<file path="src/rtl/ft2232_bus_scheduler.sv">
// FT2232 synchronous-FIFO bus scheduler: two TX sources and one RX sink share one half-duplex bus.
// Optional macro FT_SCHED_RR_EN selects a round-robin TX grant; without it source 0 wins ties.
module ft2232_bus_scheduler #(
  parameter int unsigned MAX_BURST = 64
) (
  input  logic       fifo_clk_i,
  input  logic       reset_n_i,
  input  logic       fifo_txe_n_i,
  input  logic       fifo_rxf_n_i,
  input  logic [7:0] fifo_data_i,
  output logic [7:0] fifo_data_o,
  output logic       fifo_data_oe_o,
  output logic       fifo_oe_n_o,
  output logic       fifo_rd_n_o,
  output logic       fifo_wr_n_o,
  input  logic [7:0] tx0_data_i,
  input  logic       tx0_valid_i,
  output logic       tx0_ready_o,
  input  logic [7:0] tx1_data_i,
  input  logic       tx1_valid_i,
  output logic       tx1_ready_o,
  output logic [7:0] rx_data_o,
  output logic       rx_valid_o,
  input  logic       rx_afull_i,
  output logic       busy_o
);

  // state     | meaning
  // S_IDLE    | bus parked (oe_n high, not driven), arbitrating
  // S_WR      | write burst from the latched source, FPGA drives the bus
  // S_RD_TA   | oe_n low, bus turnaround before the first rd_n
  // S_RD      | read burst, one byte per cycle while rd_n and rxf_n are low
  // S_RD_EXIT | rd_n high, oe_n released on the next edge
  typedef enum logic [2:0] {S_IDLE, S_WR, S_RD_TA, S_RD, S_RD_EXIT} state_t;

  localparam logic [7:0] MAX_B  = 8'(MAX_BURST);
  localparam logic [7:0] MAX_M1 = 8'(MAX_BURST - 1);

  state_t     state_q, state_d;
  logic       oe_n_q, oe_n_d;
  logic       rd_n_q, rd_n_d;
  logic       wr_n_q, wr_n_d;
  logic       data_oe_q, data_oe_d;
  logic [7:0] data_q, data_d;
  logic [7:0] cnt_q, cnt_d;
  logic       grant_q, grant_d;
  logic       rd_pref_q, rd_pref_d;

  logic       wr_ok, rd_ok, grant_sel, src_valid, accept, rx_fire;
  logic [7:0] src_data;

`ifdef FT_SCHED_RR_EN
  logic       last_grant_q, last_grant_d;
`endif

  assign wr_ok     = (tx0_valid_i | tx1_valid_i) & ~fifo_txe_n_i;
  assign rd_ok     = ~fifo_rxf_n_i & ~rx_afull_i;
  assign src_valid = grant_q ? tx1_valid_i : tx0_valid_i;
  assign src_data  = grant_q ? tx1_data_i : tx0_data_i;
  assign accept    = (state_q == S_WR) & src_valid & ~fifo_txe_n_i & (cnt_q < MAX_B);
  assign rx_fire   = (state_q == S_RD) & ~rd_n_q & ~fifo_rxf_n_i;

`ifdef FT_SCHED_RR_EN
  // On a tie the source granted last time yields.
  assign grant_sel = (tx0_valid_i & tx1_valid_i) ? ~last_grant_q : ~tx0_valid_i;
`else
  assign grant_sel = ~tx0_valid_i;
`endif

  assign tx0_ready_o    = accept & ~grant_q;
  assign tx1_ready_o    = accept & grant_q;
  assign rx_valid_o     = rx_fire;
  assign rx_data_o      = fifo_data_i;
  assign fifo_data_o    = data_q;
  assign fifo_data_oe_o = data_oe_q;
  assign fifo_oe_n_o    = oe_n_q;
  assign fifo_rd_n_o    = rd_n_q;
  assign fifo_wr_n_o    = wr_n_q;
  assign busy_o         = (state_q != S_IDLE);

  always_comb begin
    state_d   = state_q;
    oe_n_d    = oe_n_q;
    rd_n_d    = rd_n_q;
    wr_n_d    = 1'b1;
    data_oe_d = data_oe_q;
    data_d    = data_q;
    cnt_d     = cnt_q;
    grant_d   = grant_q;
    rd_pref_d = rd_pref_q;
`ifdef FT_SCHED_RR_EN
    last_grant_d = last_grant_q;
`endif
    case (state_q)
      S_IDLE: begin
        // A read owed after a write burst takes precedence over new TX traffic.
        if (rd_ok && (rd_pref_q || !wr_ok)) begin
          state_d   = S_RD_TA;
          oe_n_d    = 1'b0;
          rd_pref_d = 1'b0;
        end else if (wr_ok) begin
          state_d   = S_WR;
          data_oe_d = 1'b1;
          grant_d   = grant_sel;
          cnt_d     = 8'd0;
`ifdef FT_SCHED_RR_EN
          last_grant_d = grant_sel;
`endif
        end
      end
      S_WR: begin
        if (accept) begin
          wr_n_d = 1'b0;
          data_d = src_data;
          cnt_d  = cnt_q + 8'd1;
        end else begin
          state_d   = S_IDLE;
          data_oe_d = 1'b0;
          rd_pref_d = rd_ok;
        end
      end
      S_RD_TA: begin
        state_d = S_RD;
        rd_n_d  = 1'b0;
        cnt_d   = 8'd0;
      end
      S_RD: begin
        if (rx_fire) cnt_d = cnt_q + 8'd1;
        if (fifo_rxf_n_i || rx_afull_i || (rx_fire && cnt_q == MAX_M1)) begin
          state_d = S_RD_EXIT;
          rd_n_d  = 1'b1;
        end
      end
      S_RD_EXIT: begin
        state_d = S_IDLE;
        oe_n_d  = 1'b1;
      end
      default: begin
        state_d   = S_IDLE;
        oe_n_d    = 1'b1;
        rd_n_d    = 1'b1;
        data_oe_d = 1'b0;
      end
    endcase
  end

  always_ff @(posedge fifo_clk_i or negedge reset_n_i) begin
    if (!reset_n_i) begin
      state_q   <= S_IDLE;
      oe_n_q    <= 1'b1;
      rd_n_q    <= 1'b1;
      wr_n_q    <= 1'b1;
      data_oe_q <= 1'b0;
      data_q    <= 8'd0;
      cnt_q     <= 8'd0;
      grant_q   <= 1'b0;
      rd_pref_q <= 1'b0;
    end else begin
      state_q   <= state_d;
      oe_n_q    <= oe_n_d;
      rd_n_q    <= rd_n_d;
      wr_n_q    <= wr_n_d;
      data_oe_q <= data_oe_d;
      data_q    <= data_d;
      cnt_q     <= cnt_d;
      grant_q   <= grant_d;
      rd_pref_q <= rd_pref_d;
    end
  end

`ifdef FT_SCHED_RR_EN
  // Reset value makes source 0 win the first tie.
  always_ff @(posedge fifo_clk_i or negedge reset_n_i) begin
    if (!reset_n_i) last_grant_q <= 1'b1;
    else            last_grant_q <= last_grant_d;
  end
`endif

endmodule

</file>
<file path="config.mk">
export PLATFORM = asap7
export DESIGN_NAME = ft2232_bus_scheduler
export DESIGN_NICKNAME = d
export VERILOG_FILES = /design/src/rtl/ft2232_bus_scheduler.sv
export SDC_FILE = /design/constraint.sdc
export NUM_CORES = 1
export LEC_CHECK = 0
export ABC_AREA = 1
export BUFFER_PORTS_ARGS = -buffer_cell BUFx2_ASAP7_75t_R
export CAP_MARGIN = 20
export CELL_PAD_IN_SITES_DETAIL_PLACEMENT = 1
export CELL_PAD_IN_SITES_GLOBAL_PLACEMENT = 1
export CORE_ASPECT_RATIO = 0.6
export CORE_UTILIZATION = 25
export CORNER = TC
export DETAILED_ROUTE_END_ITERATION = 6
export GPL_ROUTABILITY_DRIVEN = 0
export PLACE_DENSITY = 0.6
export SLEW_MARGIN = 20
export SYNTH_ARGS = -nofsm -noshare
export SYNTH_HDL_FRONTEND = slang
export SYNTH_SLANG_ARGS = --single-unit
</file>
<file path="constraint.sdc">
# times in ps, capacitances in fF
create_clock -name fifo_clk_i -period 500 [get_ports fifo_clk_i]
set_input_delay 100 -clock fifo_clk_i [delete_from_list [all_inputs] [get_ports fifo_clk_i]]
set_output_delay 100 -clock fifo_clk_i [all_outputs]
set_load 3 [all_outputs]
</file>
; Word-level counts from Yosys, hierarchy flattened
; Index checks and enable logic that the tools add are counted.
[classes]
n_addsub = 1
eq_ne = 13
n_bitwise = 20
n_mux = 24
order_cmp = 1
n_reduce_logical = 21
[ops]
columns = op, n
row1 = two-way mux 8 bit, 5
row2 = one-hot mux 8 bit (4 select lines), 1
row3 = two-way mux 3 bit, 4
row4 = "!= test 2 bit, second input constant", 6
row5 = one-hot mux 3 bit (4 select lines), 1
row6 = NOT 1 bit, 10
row7 = bitwise AND 1 bit, 9
row8 = two-way mux 1 bit, 9
row9 = AND reduction 3 bit, 3
row10 = OR reduction 3 bit, 3
row11 = "adder 8 x 1 -> 8 bit, second input constant", 1
row12 = "equality test 8 x 6 -> 1 bit, second input constant", 1
row13 = "< comparator 8 x 7 -> 1 bit, second input constant", 1
row14 = "equality test 3 x 2 -> 1 bit, second input constant", 2
row15 = one-hot mux 1 bit (3 select lines), 2
row16 = AND reduction 2 bit, 3
row17 = AND reduction 5 bit, 1
row18 = one-hot mux 1 bit (2 select lines), 2
row19 = AND reduction 4 bit, 1
row20 = nonzero test 4 bit, 1
row21 = "equality test 3 x 1 -> 1 bit, second input constant", 1
row22 = "equality test 3 bit, second input constant", 1
row23 = zero test 3 bit, 1
row24 = logical OR 1 bit, 3
row25 = 7 further kinds, 8
[word_totals]
output_inout_bits = 24
inputBits = 31
register_bits = 25
elab_cells = 89

; Logic depth before layout (Yosys ltp)
; Gate-level depths: netlist (run 1).
[logic_depth]
ltp_word = 7
mapped_depth = 9
ltp_nobuf = 8

; Worst setup path after synthesis (run 1)
; OpenSTA, ideal clock, no wires.
[synth_timing]
path_kind = input-to-output
startpoint = input port tx1_valid_i
endpoint = output port tx0_ready_o
path_buffers = 1
required_ps = 400.0
path_slack_ps = 164.1
t_arrival_ps = 235.9
stages = 6
cell_sequence = INVx1 > OAI21x1 > NAND2x2 > NOR2x2 > AND2x4 > BUFx6f
[synth_between]
elab_chain_cells = 5
[synth_lines]
columns = element, line
row1 = from (decl), 20  ; input logic tx1_valid_i,
row2 = two-way mux 1 bit, 58  ; assign src_valid = grant_q ? tx1_valid_i : tx0_valid_i;
row3 = bitwise AND 1 bit (3 in a row), 60  ; assign accept = (state_q == S_WR) & src_valid & ~fifo_txe_n_i & (cnt_q < MAX_B);
row4 = bitwise AND 1 bit, 70  ; assign tx0_ready_o = accept & ~grant_q;
row5 = to (decl), 18  ; output logic tx0_ready_o,
; Every way passes these cells.

; Worst setup path after layout (run 1)
[layout_timing]
startpoint = register grant_q
endpoint = output port tx1_ready_o
[layout_between]
elab_chain_cells = 5
[layout_lines]
columns = element, line
row1 = from (decl), 46  ; logic grant_q, grant_d;
row2 = from (signal assigned), 166  ; grant_q <= grant_d;
row3 = two-way mux 1 bit, 58
row4 = bitwise AND 1 bit (3 in a row), 60
row5 = bitwise AND 1 bit (*), 71  ; assign tx1_ready_o = accept & grant_q;
row6 = to (decl), 21  ; output logic tx1_ready_o,
; Mark *: on every way between the ends. The rest lies on a longest branch, timed or not.

==> impl_summary.md, run 1 <==
Yosys
The synthesized netlist devotes 2.451% of its cell area to XOR and XNOR gates. By area the synthesized netlist is led by DFFASRHQNx1 36%, NAND2x1 9.4%, OAI21x1 8.5%. The netlist area before placement is 26.17 µm². The synthesized netlist contains 26 unique library cells.

For this run, the number of Yosys warnings is 1. The post-synthesis sequential area ratio is 36.21%. The largest area contributor in the synthesized netlist is DFFASRHQNx1. Counting every instance in the synthesized netlist gives 199. In this run the mean area of a mapped cell was 0.1315 µm². The area fraction of the dominant cell type after synthesis is 36.21%. The compound-cell area share of the yosys netlist is 18.94%. The adder-cell share of the synthesized area is 0%. The basic-gate share of the synthesized area counting and, or, nand and nor cells is 32.42%.

After synthesis the netlist holds a flip-flop and latch count of 25. After synthesis, the largest family of logic cells by area is simple AND/OR/NAND/NOR gates.

Layout
In the final layout, the multi-input gates occupy 14.08 µm². The filler cells instantiated in the layout total 596. 0 antenna diodes ended up in the layout. The final layout contains 286 nets. The utilization after layout is 30.12%. Of the cells placed in the final design, the portion with a size suffix greater than 1 is 24.02%. The most common cell after layout, fill and taps aside is BUFx2. From synthesis to final layout, the design area changed by 18.72%. For this run, the number of standard cells in the final layout without fillers is 312. The footprint of the flip-flops and latches is 9.477 µm². The top cell types in the final layout, fill and taps aside, are 39 x BUFx2, 32 x INVx1, 28 x NAND2x1.

Routing
For this block, the routed nets add up to 503 µm of wire. The number of design-rule violations left by the first detailed-router iteration is 23. The number of antenna-violating nets in the routed design is 0. The total length of routed M3 wires is 191 µm. The number of DRC violations after detailed routing is 0. The length of the first detailed-routing pass in iterations is 3.

In the routed layout, each cell is associated on average with a via count of 5.638. Across all layers, the routed design uses 1759 vias. The total length of routed M4 wires is 29 µm. Dividing the detail-routed wire length by the instance count gives 1.612 µm. The total routed wire length on the M2 layer is 259 µm.

Worst setup path
The reg-to-reg endpoint is cnt_q[6]. The path type of the worst setup path is reg -> out. The highest cell delay on the worst timing path is 94 ps. The biggest fanout along the worst timing path is 10.

Walking the worst path, the cells encountered are NAND2x2, OAI21x1, NAND2x2, NOR2x2, INVx6, NOR2x2, BUFx2. The worst setup path is launched from a flop. The endpoint type of the worst setup path is an output port. The setup slack of the most critical reg-to-reg path is 179 ps. Data arrives at the worst endpoint at 343 ps. The critical path contains buffers and inverters numbering 2 combined. The slowest cell on the critical path is DFFASRHQNx1. The cell count of the worst reg-to-reg path is 6. The critical path runs through a total of 7 cells.

The cell class contributing the biggest share of worst-path delay is simple AND/OR/NAND/NOR gates. STA puts the critical path data required time at 400 ps. In this run the critical register-to-register path is launched from state_q[2].

Floorplanning
After floorplanning, the core was sized to cover 103.2 µm². In this run the horizontal extent of the chip is 15.21 µm. The die covers 150.9 µm². The die extent in y is 9.925 µm.

For this design the top-level I/O count stands at 55. For this configuration, the core starts out at a cell density of 25.37%. The initialized floorplan defines 29 standard-cell rows.

Run
The tool flagged a number of max-cap violations equal to 0.

CTS
The clock passes through at most 2 buffers. CTS built an H-tree with a depth of 1. The count of cells resized by post-cts repair is 0. In this run the clock root is driven by a BUFx4. The count of clock tree sinks is 25.

In this run the post-CTS setup repair buffer count came out at 0. TritonCTS built the clock tree. Clock tree synthesis inserted a total of 3 buffers. After clock tree synthesis, the flow added hold-fix buffers numbering 0. Clock-pin slew was measured on the worst setup and hold paths at 28 ps. At the later pin of the worst-skew pair, clock insertion delay measures 55 ps.

STA
The final-layout setup total negative slack is 0 ps. The final cycle utilization of the critical path is 88.64%. The number of pins with negative max-slew slack in the final report is 0. The setup violation total in the final timing report is 0. The count of final hold-check violations is 0. The highest clock rate is 2256 MHz. The slew at the pin closest to its max-slew limit is 124.9 ps. The clock arrives with 3.547 ps of skew.

Setup repair after global routing left no endpoint under its margin. The time the final worst path needs with I/O delays and setup is 443.2 ps. The worst pin sits at a relative slew slack of 60.98%.

Power
VDD sags by at most 1.904 mV. In this run the static leakage power is 20.06 nW. For this design the ratio of total power to cell area is 10360 nW/µm².

Run status
The run finished with clean final reports.

Placement
Detailed placement ended at an HPWL of 414.1 µm. In this run, placement finished with an instance count of 308. In this run the tool buffered the top-level ports with 38 buffer cells.

GRT
Entering global routing, the biggest net connects 26 pins. The wire length of the first global-routing pass is 836 µm. Global routing used 4.396% of the available tracks across all layers. The number of global-route vias before repair was 1732. The total global routing overflow is 0.

Hold path
The class of the most critical hold timing path is in -> async.
[area by class of cell]
class,instances,share of cell area [%]
Tie cell,25,3.519
Tap cell,58,5.443
Timing Repair Buffer,38,8.916
Inverter,34,5.068
Clock buffer,4,1.220
Multi-Input combinational cell,128,45.33
Sequential cell,25,30.50
[sequential cells by signal, summed over array words and instances, names as in the netlist]
register        cells
fifo_rd_n_o         1
cnt_q               8
fifo_data_o         8
grant_q             1
fifo_data_oe_o      1
rd_pref_q           1
fifo_wr_n_o         1
fifo_oe_n_o         1
state_q             3
[layer usage]
metal / global-route usage, % / vias up
M7: 0 / -
M6: 0.08514 / 0
M5: 1.226 / 4
M4: 1.848 / 46
M3: 6.722 / 60
M2: 11.90 / 953
M1: - / 696
[power breakdown]
group	switching, W	total [W]	internal (W)
combinational	0.000123	0.000186	0.0000635
clock	0.0000188	0.0000317	0.0000129
sequential	0.0000234	0.000104	0.0000804
total	0.000165	0.000322	0.000157
[logic make-up (layout without fill, tap and decap cells)]
| logic type | after synthesis | count (layout) |
|---|---|---|
| simple gates | 80 | 80 |
| other cells | 1 | 25 |
| xor+xnor | 4 | 4 |
| compound gates | 44 | 44 |
| buf+inv | 45 | 76 |
| flops | 25 | 25 |
[Yosys cell counts]
library cell	count
BUFx6f	2
NOR2x2	3
BUFx2	8
OR3x1	1
INVx1	32
NOR2x1	25
AND2x2	3
NAND3x1	9
OAI21x1	19
INVx2	1
INVx6	1
AO21x1	6
AND3x1	3
NAND2x1	28
DFFASRHQNx1	25
XOR2x2	3
OA21x2	2
NOR3x1	3
NAND2x2	3
NAND3x2	1
TIEHIx1	1
AOI21x1	16
BUFx4f	1
OAI22x1	1
XNOR2x2	1
AND2x4	1
[per-stage QoR]
| stage | worst slack (ps) | total power (W) | instance area (µm²) | hold slack [ps] |
|---|---|---|---|---|
| global placement | 100.4 | 0.0002944 | 30.69 | 61.42 |
| CTS | 54.39 | 0.0003267 | 31.07 | 59.50 |
| floorplan | 164.1 | 0.0002611 | 27.22 | 56.33 |
| detailed placement | 97.66 | 0.0002948 | 30.69 | 59.68 |
| finish | 56.82 | 0.0003219 | 31.07 | 57.07 |
| global route | 40.34 | 0.0003401 | 31.07 | 58.71 |
[worst max-delay path by stage]
stage / start / to / slack (ps)
2_1_floorplan: tx1_valid_i / tx0_ready_o / 164
6_report: grant_q / tx1_ready_o / 57
5_1_grt: grant_q / tx1_ready_o / 40
3_5_place_dp: tx0_valid_i / tx1_ready_o / 98
3_3_place_gp: tx0_valid_i / tx1_ready_o / 100
4_1_cts: grant_q / tx1_ready_o / 54
Note: power is estimated with default switching activity, not from simulation.
==> run 2, diff against run 1 <==
- PLACE_DENSITY: 0.6 -> 0.61
- clock period: 500 -> 470 ps (I/O delays scaled with it)
==> impl_summary.md, run 2 (synthesis gave the netlist of run 1 again) <==
CTS
The CTS root buffer is BUFx4. The number of buffers on the longest clock path is 2. The number of setup buffers added after CTS is 0. The number of hold-repair buffers added at the cts stage is 0.

TritonCTS built the clock tree. For the worst-skew pair, the clock arrives at the later sink with an insertion delay of 55 ps. The CTS clock-pin slew for the worst setup and hold paths is 27 ps. The clock net in this run drives a total of 25 sinks. Gates resized during post-CTS repair numbered 0. The number of H-tree levels is 1. Buffers inserted during clock tree synthesis total 3.

Routing
After the first detailed-routing iteration, the DRC count stood at 35. Dividing the detail-routed wire length by the instance count gives 1.622 µm. The total length of routed M3 wires is 203 µm. The length of the first detailed-routing pass in iterations is 3. The number of antenna-violating nets in the routed design is 0. After detailed routing, the M4 layer carries 35 µm of wire. Summing over every cut layer, the via total after detailed routing is 1795. The total routed wire length on the M2 layer is 245 µm. The final wirelength is 506 µm.

After detailed routing, the number of remaining DRC violations is 0. The post-detailed-route via-to-cell ratio is 5.753.

Worst setup path
The arrival time at the worst endpoint is 343 ps. In this run the critical register-to-register path is captured at cnt_q[6]. STA classifies the critical path startpoint as a flop.

The worst register-to-register path has a depth of 6. The worst path required time is 376 ps. The worst path buffer plus inverter count is 2.

Broken down by cell family, the worst path's largest delay share belongs to simple AND/OR/NAND/NOR gates. The slowest stage of the critical path is the DFFASRHQNx1 cell. The endpoint type of the worst setup path is an output port. The most critical setup path has its startpoint at grant_q. The critical path is of the reg -> out type. In this run the worst path has a maximum fanout of 10. The origin of the critical flop-to-flop path is state_q[2]. The signal on the critical path passes through NAND2x2, OAI21x1, NAND2x2, NOR2x2, INVx6, NOR2x2, BUFx2. The setup slack of the most critical reg-to-reg path is 150 ps. On the worst path, the slowest cell contributes a delay of 94 ps.

Layout
The number of antenna diodes in the final layout is 0. Cells fill 30.24% of the core in the end. Leaving out fill and tap cells, the most frequent cells in the layout are 38 x BUFx2, 32 x INVx1, 28 x NAND2x1. The layout-stage area growth over the synthesis result is 19.22%. The library cell used most frequently in the layout, excluding fill and tap cells, is BUFx2. Counting the fill cells in the layout gives 590. The layout cell share with drive strength beyond 1 is 24.02%.

The final layout contains 286 nets.

Run status
The flow ran to the end, and the final reports show no timing, DRC or antenna violations.

Power
Power spread over the standard cell area amounts to 11240 nW/µm². In this run, the combinational gates consume 56.7% of the power. The leakage power of the design is 20.30 nW. IR analysis of the VDD net gives a maximum drop of 2.521 mV. Cell internal power was estimated by the tool at 0.0001736 W. Summed over all nets, the switching power comes to 0.0001770 W.

The sequential share of power is 31.7%. The fraction of power spent switching nets is 50.49%. The clock network is responsible for 11.6% of the overall power.

STA
The number of pins with negative max-slew slack in the final report is 0. In the final timing run, aggregate negative setup slack is 0 ps. The tightest hold margin is 50.84 ps. The worst clock skew is 2.646 ps. The slew at the pin closest to its max-slew limit is 122.8 ps.

The count of final hold-check violations is 0. The final cycle utilization of the critical path is 93.04%. Setup repair after global routing left no endpoint under its margin. Subtracting the final worst setup slack from the clock period gives 437.3 ps. The highest clock rate is 2287 MHz. The setup violation total in the final timing report is 0. The worst pin sits at a relative slew slack of 61.64%.

Floorplanning
The die extent in y is 9.925 µm. Row generation in the floorplan step produced 29 rows. The die area is 150.9 µm². For this configuration, the core starts out at a cell density of 25.37%. In this run the standard cell core region covers 103.2 µm². Measured along the x axis, the die boundary spans 15.21 µm.

The number of primary I/O pins is 55.

Hold path
The class of the most critical hold timing path is in -> async.

GRT
The number of global-route vias before repair is 1771. The total global routing overflow is 0. The wire length of the first global-routing pass is 828 µm.

Entering global routing, the biggest net connects 26 pins. The overall routing resource usage is 4.350%.

Placement
Port buffering added 38 buffers. Once detailed placement completed, the half-perimeter wirelength came to 429.7 µm.

Run
Max-cap violations in this run came to 0.
[run 2: stage by stage]
step                std cells  total power, W  setup WS [ps]  instance area (µm²)
global route              312       0.0003678          16.60                31.20
detailed placement        308       0.0003147          79.35                30.69
CTS                       312       0.0003548          30.29                31.20
finish                    312       0.0003506          32.70                31.20
floorplan                 223       0.0002777          143.7                27.22
global placement          308       0.0003130          82.75                30.69
[run 2: worst max-delay path by stage]
| stage | end | slack [ps] | cells past startpoint |
|---|---|---|---|
| 3_3_place_gp | tx1_ready_o | 83 | 8 |
| 4_1_cts | tx1_ready_o | 30 | 7 |
| 5_1_grt | tx1_ready_o | 17 | 7 |
| 6_report | tx1_ready_o | 33 | 7 |
| 2_1_floorplan | tx0_ready_o | 144 | 6 |
| 3_5_place_dp | tx1_ready_o | 79 | 8 |
[run 2: routing by layer]
metal  track usage (%)  vias to the layer above
M1                   -                      696
M2               11.54                      986
M3               7.115                       75
M4               1.875                       34
M5              0.8361                        4
M6             0.08514                        0
M7                   0                        -
[run 2: cell type report]
cell class	instances	area, µm²	share of cell area (%)
Sequential cell	25	9.477	30.37
Multi-Input combinational cell	128	14.08	45.14
Clock buffer	4	0.5103	1.636
Inverter	34	1.575	5.047
Tap cell	58	1.691	5.421
Timing Repair Buffer	38	2.770	8.879
Tie cell	25	1.094	3.505
[run 2: power by group through the flow]
stage / registers, W / logic [W] / clock network, W
after detailed placement: 0.000113 / 0.000202 / 0
after global placement: 0.000113 / 0.000200 / 0
after global routing: 0.000113 / 0.000211 / 0.0000431
final: 0.000111 / 0.000199 / 0.0000406
after CTS: 0.000111 / 0.000202 / 0.0000415
after floorplan: 0.000104 / 0.000174 / 0
==> run 3, diff against run 2 <==
- REMOVE_ABC_BUFFERS: unset -> 1
==> impl_summary.md, run 3 (synthesis gave the netlist of run 1 again) <==
Layout
The layout cell share with drive strength beyond 1 is 24.31%. 0 antenna diodes ended up in the layout. The number of nets in the final layout is 287. The layout-stage area growth over the synthesis result is 19.55%. The top cell types in the final layout, fill and taps aside, are 38 x BUFx2, 32 x INVx1, 28 x NAND2x1. Leaving out fill and tap cells, the most frequent cell in the layout is BUFx2. The finished cells cover 31.29 µm².

Worst setup path
The highest cell delay on the worst timing path is 94 ps. The endpoint type of the worst setup path is an output port. Data arrives at the worst endpoint at 341 ps. The nature of the critical path startpoint is a flop. The path type of the worst setup path is reg -> out.

The signal on the critical path passes through NAND2x2, OAI21x1, NAND2x2, NOR2x2, INVx6, NOR2x2, BUFx2. The cell class contributing the biggest share of worst-path delay is simple AND/OR/NAND/NOR gates. The worst path required time is 376 ps. The critical path contains buffers and inverters numbering 2 combined. The biggest fanout along the worst timing path is 10. The slowest cell on the critical path is DFFASRHQNx1.

STA
For this run, the top clock speed supported by timing is 2297 MHz. Adding up every negative setup slack in the final design gives 0 ps. At the pin with the least slew margin, the transition time is 121.1 ps.

The number of pins with negative max-slew slack in the final report came to 0. The count of final hold-check violations is 0. The time the final worst path needs with I/O delays and setup is 435.4 ps.

The setup violation total in the final timing report is 0. The worst path setup slack after routing is 34.60 ps. Setup repair after global routing left no endpoint under its margin. The worst clock skew is 3.729 ps.

The worst pin sits at a relative slew slack of 62.16%. The final cycle utilization of the critical path is 92.64%.

Power
The total power of the final layout is 0.0003500 W. Across the VDD grid, the largest voltage drop is 2.264 mV. The power per cell area is 11190 nW/µm². In this run switching power makes up 50.20% of total power. Summed over all nets, the switching power comes to 0.0001757 W. The internal portion of the total power is 0.0001743 W. The leakage power of the design is 20.49 nW. The share of power burned in the clock network is 11.6%.

Combinational logic burns 57.4% of the power. Sequential cells account for 31.0% of the total power.

CTS
The number of buffers on the longest clock path is 2. Clock latency on the worst-skew pair, taken at its later pin, is 56 ps. For this design, the CTS-stage hold fixing added 0 buffers. Clock tree synthesis found a total of 25 sinks. In this run the number of H-tree levels came out at 1.

Clock tree synthesis inserted a total of 3 buffers. TritonCTS built the clock tree. The tree is rooted in a BUFx4.

The CTS clock-pin slew for the worst setup and hold paths is 28 ps. The number of gates resized after CTS was 0. In this run the post-CTS setup repair buffer count came out at 0.

Floorplanning
The die covers 150.9 µm². The floorplan die width is 15.21 µm. In this run the vertical extent of the chip is 9.925 µm. The row count is 29.

The core footprint is 103.2 µm². The number of primary I/O pins is 55. For this configuration, the core starts out at a cell density of 25.37%.

Hold path
The class of the most critical hold timing path is in -> async.

GRT
Global routing used 4.416% of the available tracks across all layers. The number of global-route vias before repair is 1761. After global routing the overflow that remains totals 0. Entering global routing, the biggest net connects 26 pins.

The wire length of the first global-routing pass is 840 µm.

Placement
The worst slack at placement is 80.31 ps. The count of buffers added on input and output ports is 38. Once detailed placement completed, the half-perimeter wirelength came to 425 µm. The placed instance area is 30.78 µm².

Routing
The number of DRC violations after detailed routing is 0. Using the TritonRoute via totals, the vias-per-cell ratio works out to 5.492. The count of nets left with antenna violations once routing finished came out at 0.

Summed over all layers, the routed wires come to 504 µm. The length of the first detailed-routing pass in iterations is 3. The average wire per cell in the routed design is 1.610 µm. The routed layout has 1719 vias. The first routing iteration left 37 violations.

Run
The tool flagged a number of max-cap violations equal to 0.

Run status
The flow ran to the end, and the final reports show no timing, DRC or antenna violations.
[run 3: changes by cell type in the layout (fill, tap and decap cells not counted), sizes merged]
cell,before,now
BUF,42,43
[run 3: final cells by class]
| type | count | area [µm²] |
|---|---|---|
| clock buffers | 4 | 0.5103 |
| inverters | 34 | 1.575 |
| flip-flops and latches | 25 | 9.477 |
| tie cells | 25 | 1.094 |
| well taps | 58 | 1.691 |
| fillers | 596 | 71.88 |
| multi-input cells | 128 | 14.08 |
| repair buffers | 39 | 2.858 |
[run 3: worst paths after layout]
kind                                from        endpoint  slack, ps  depth (start not counted)
max                              grant_q     tx1_ready_o         35                          7
max reg2reg                   state_q[2]  fifo_data_oe_o        161                          7
min in group fifo_clk_i    tx0_data_i[6]  fifo_data_o[6]         54                          3
max in group asynchronous      reset_n_i     fifo_wr_n_o        356                          1
min reg2reg                     cnt_q[1]        cnt_q[1]         63                          1
min                            reset_n_i  fifo_data_o[6]         49                          1
[run 3: per-layer routing]
| metal | wire length, µm | up-vias | GRT usage (%) |
|---|---|---|---|
| M1 | - | 698 | - |
| M5 | 27 | 8 | 1.171 |
| M3 | 192 | 69 | 7.032 |
| M2 | 244 | 909 | 11.42 |
| M4 | 37 | 35 | 1.954 |
| M7 | 0 | - | 0 |
| M6 | 3 | 0 | 0.4257 |
[run 3: power by group through the flow]
stage	clock network (W)	registers (W)	logic, W
4_1_cts	0.0000418	0.000109	0.000204
3_3_place_gp	0	0.000111	0.000203
6_report	0.0000407	0.000109	0.000201
2_1_floorplan	0	0.000109	0.000160
5_1_grt	0.0000436	0.000111	0.000214
3_5_place_dp	0	0.000111	0.000204
[run 3: per-stage QoR]
step | hold slack [ps] | util (%) | cells
6_report | 49.43 | 30.33 | 313
5_1_grt | 51.58 | 30.33 | 313
4_1_cts | 52.31 | 30.33 | 313
3_5_place_dp | 64.96 | 29.83 | 309
3_3_place_gp | 64.40 | 29.83 | 309
2_1_floorplan | 56.33 | - | 212
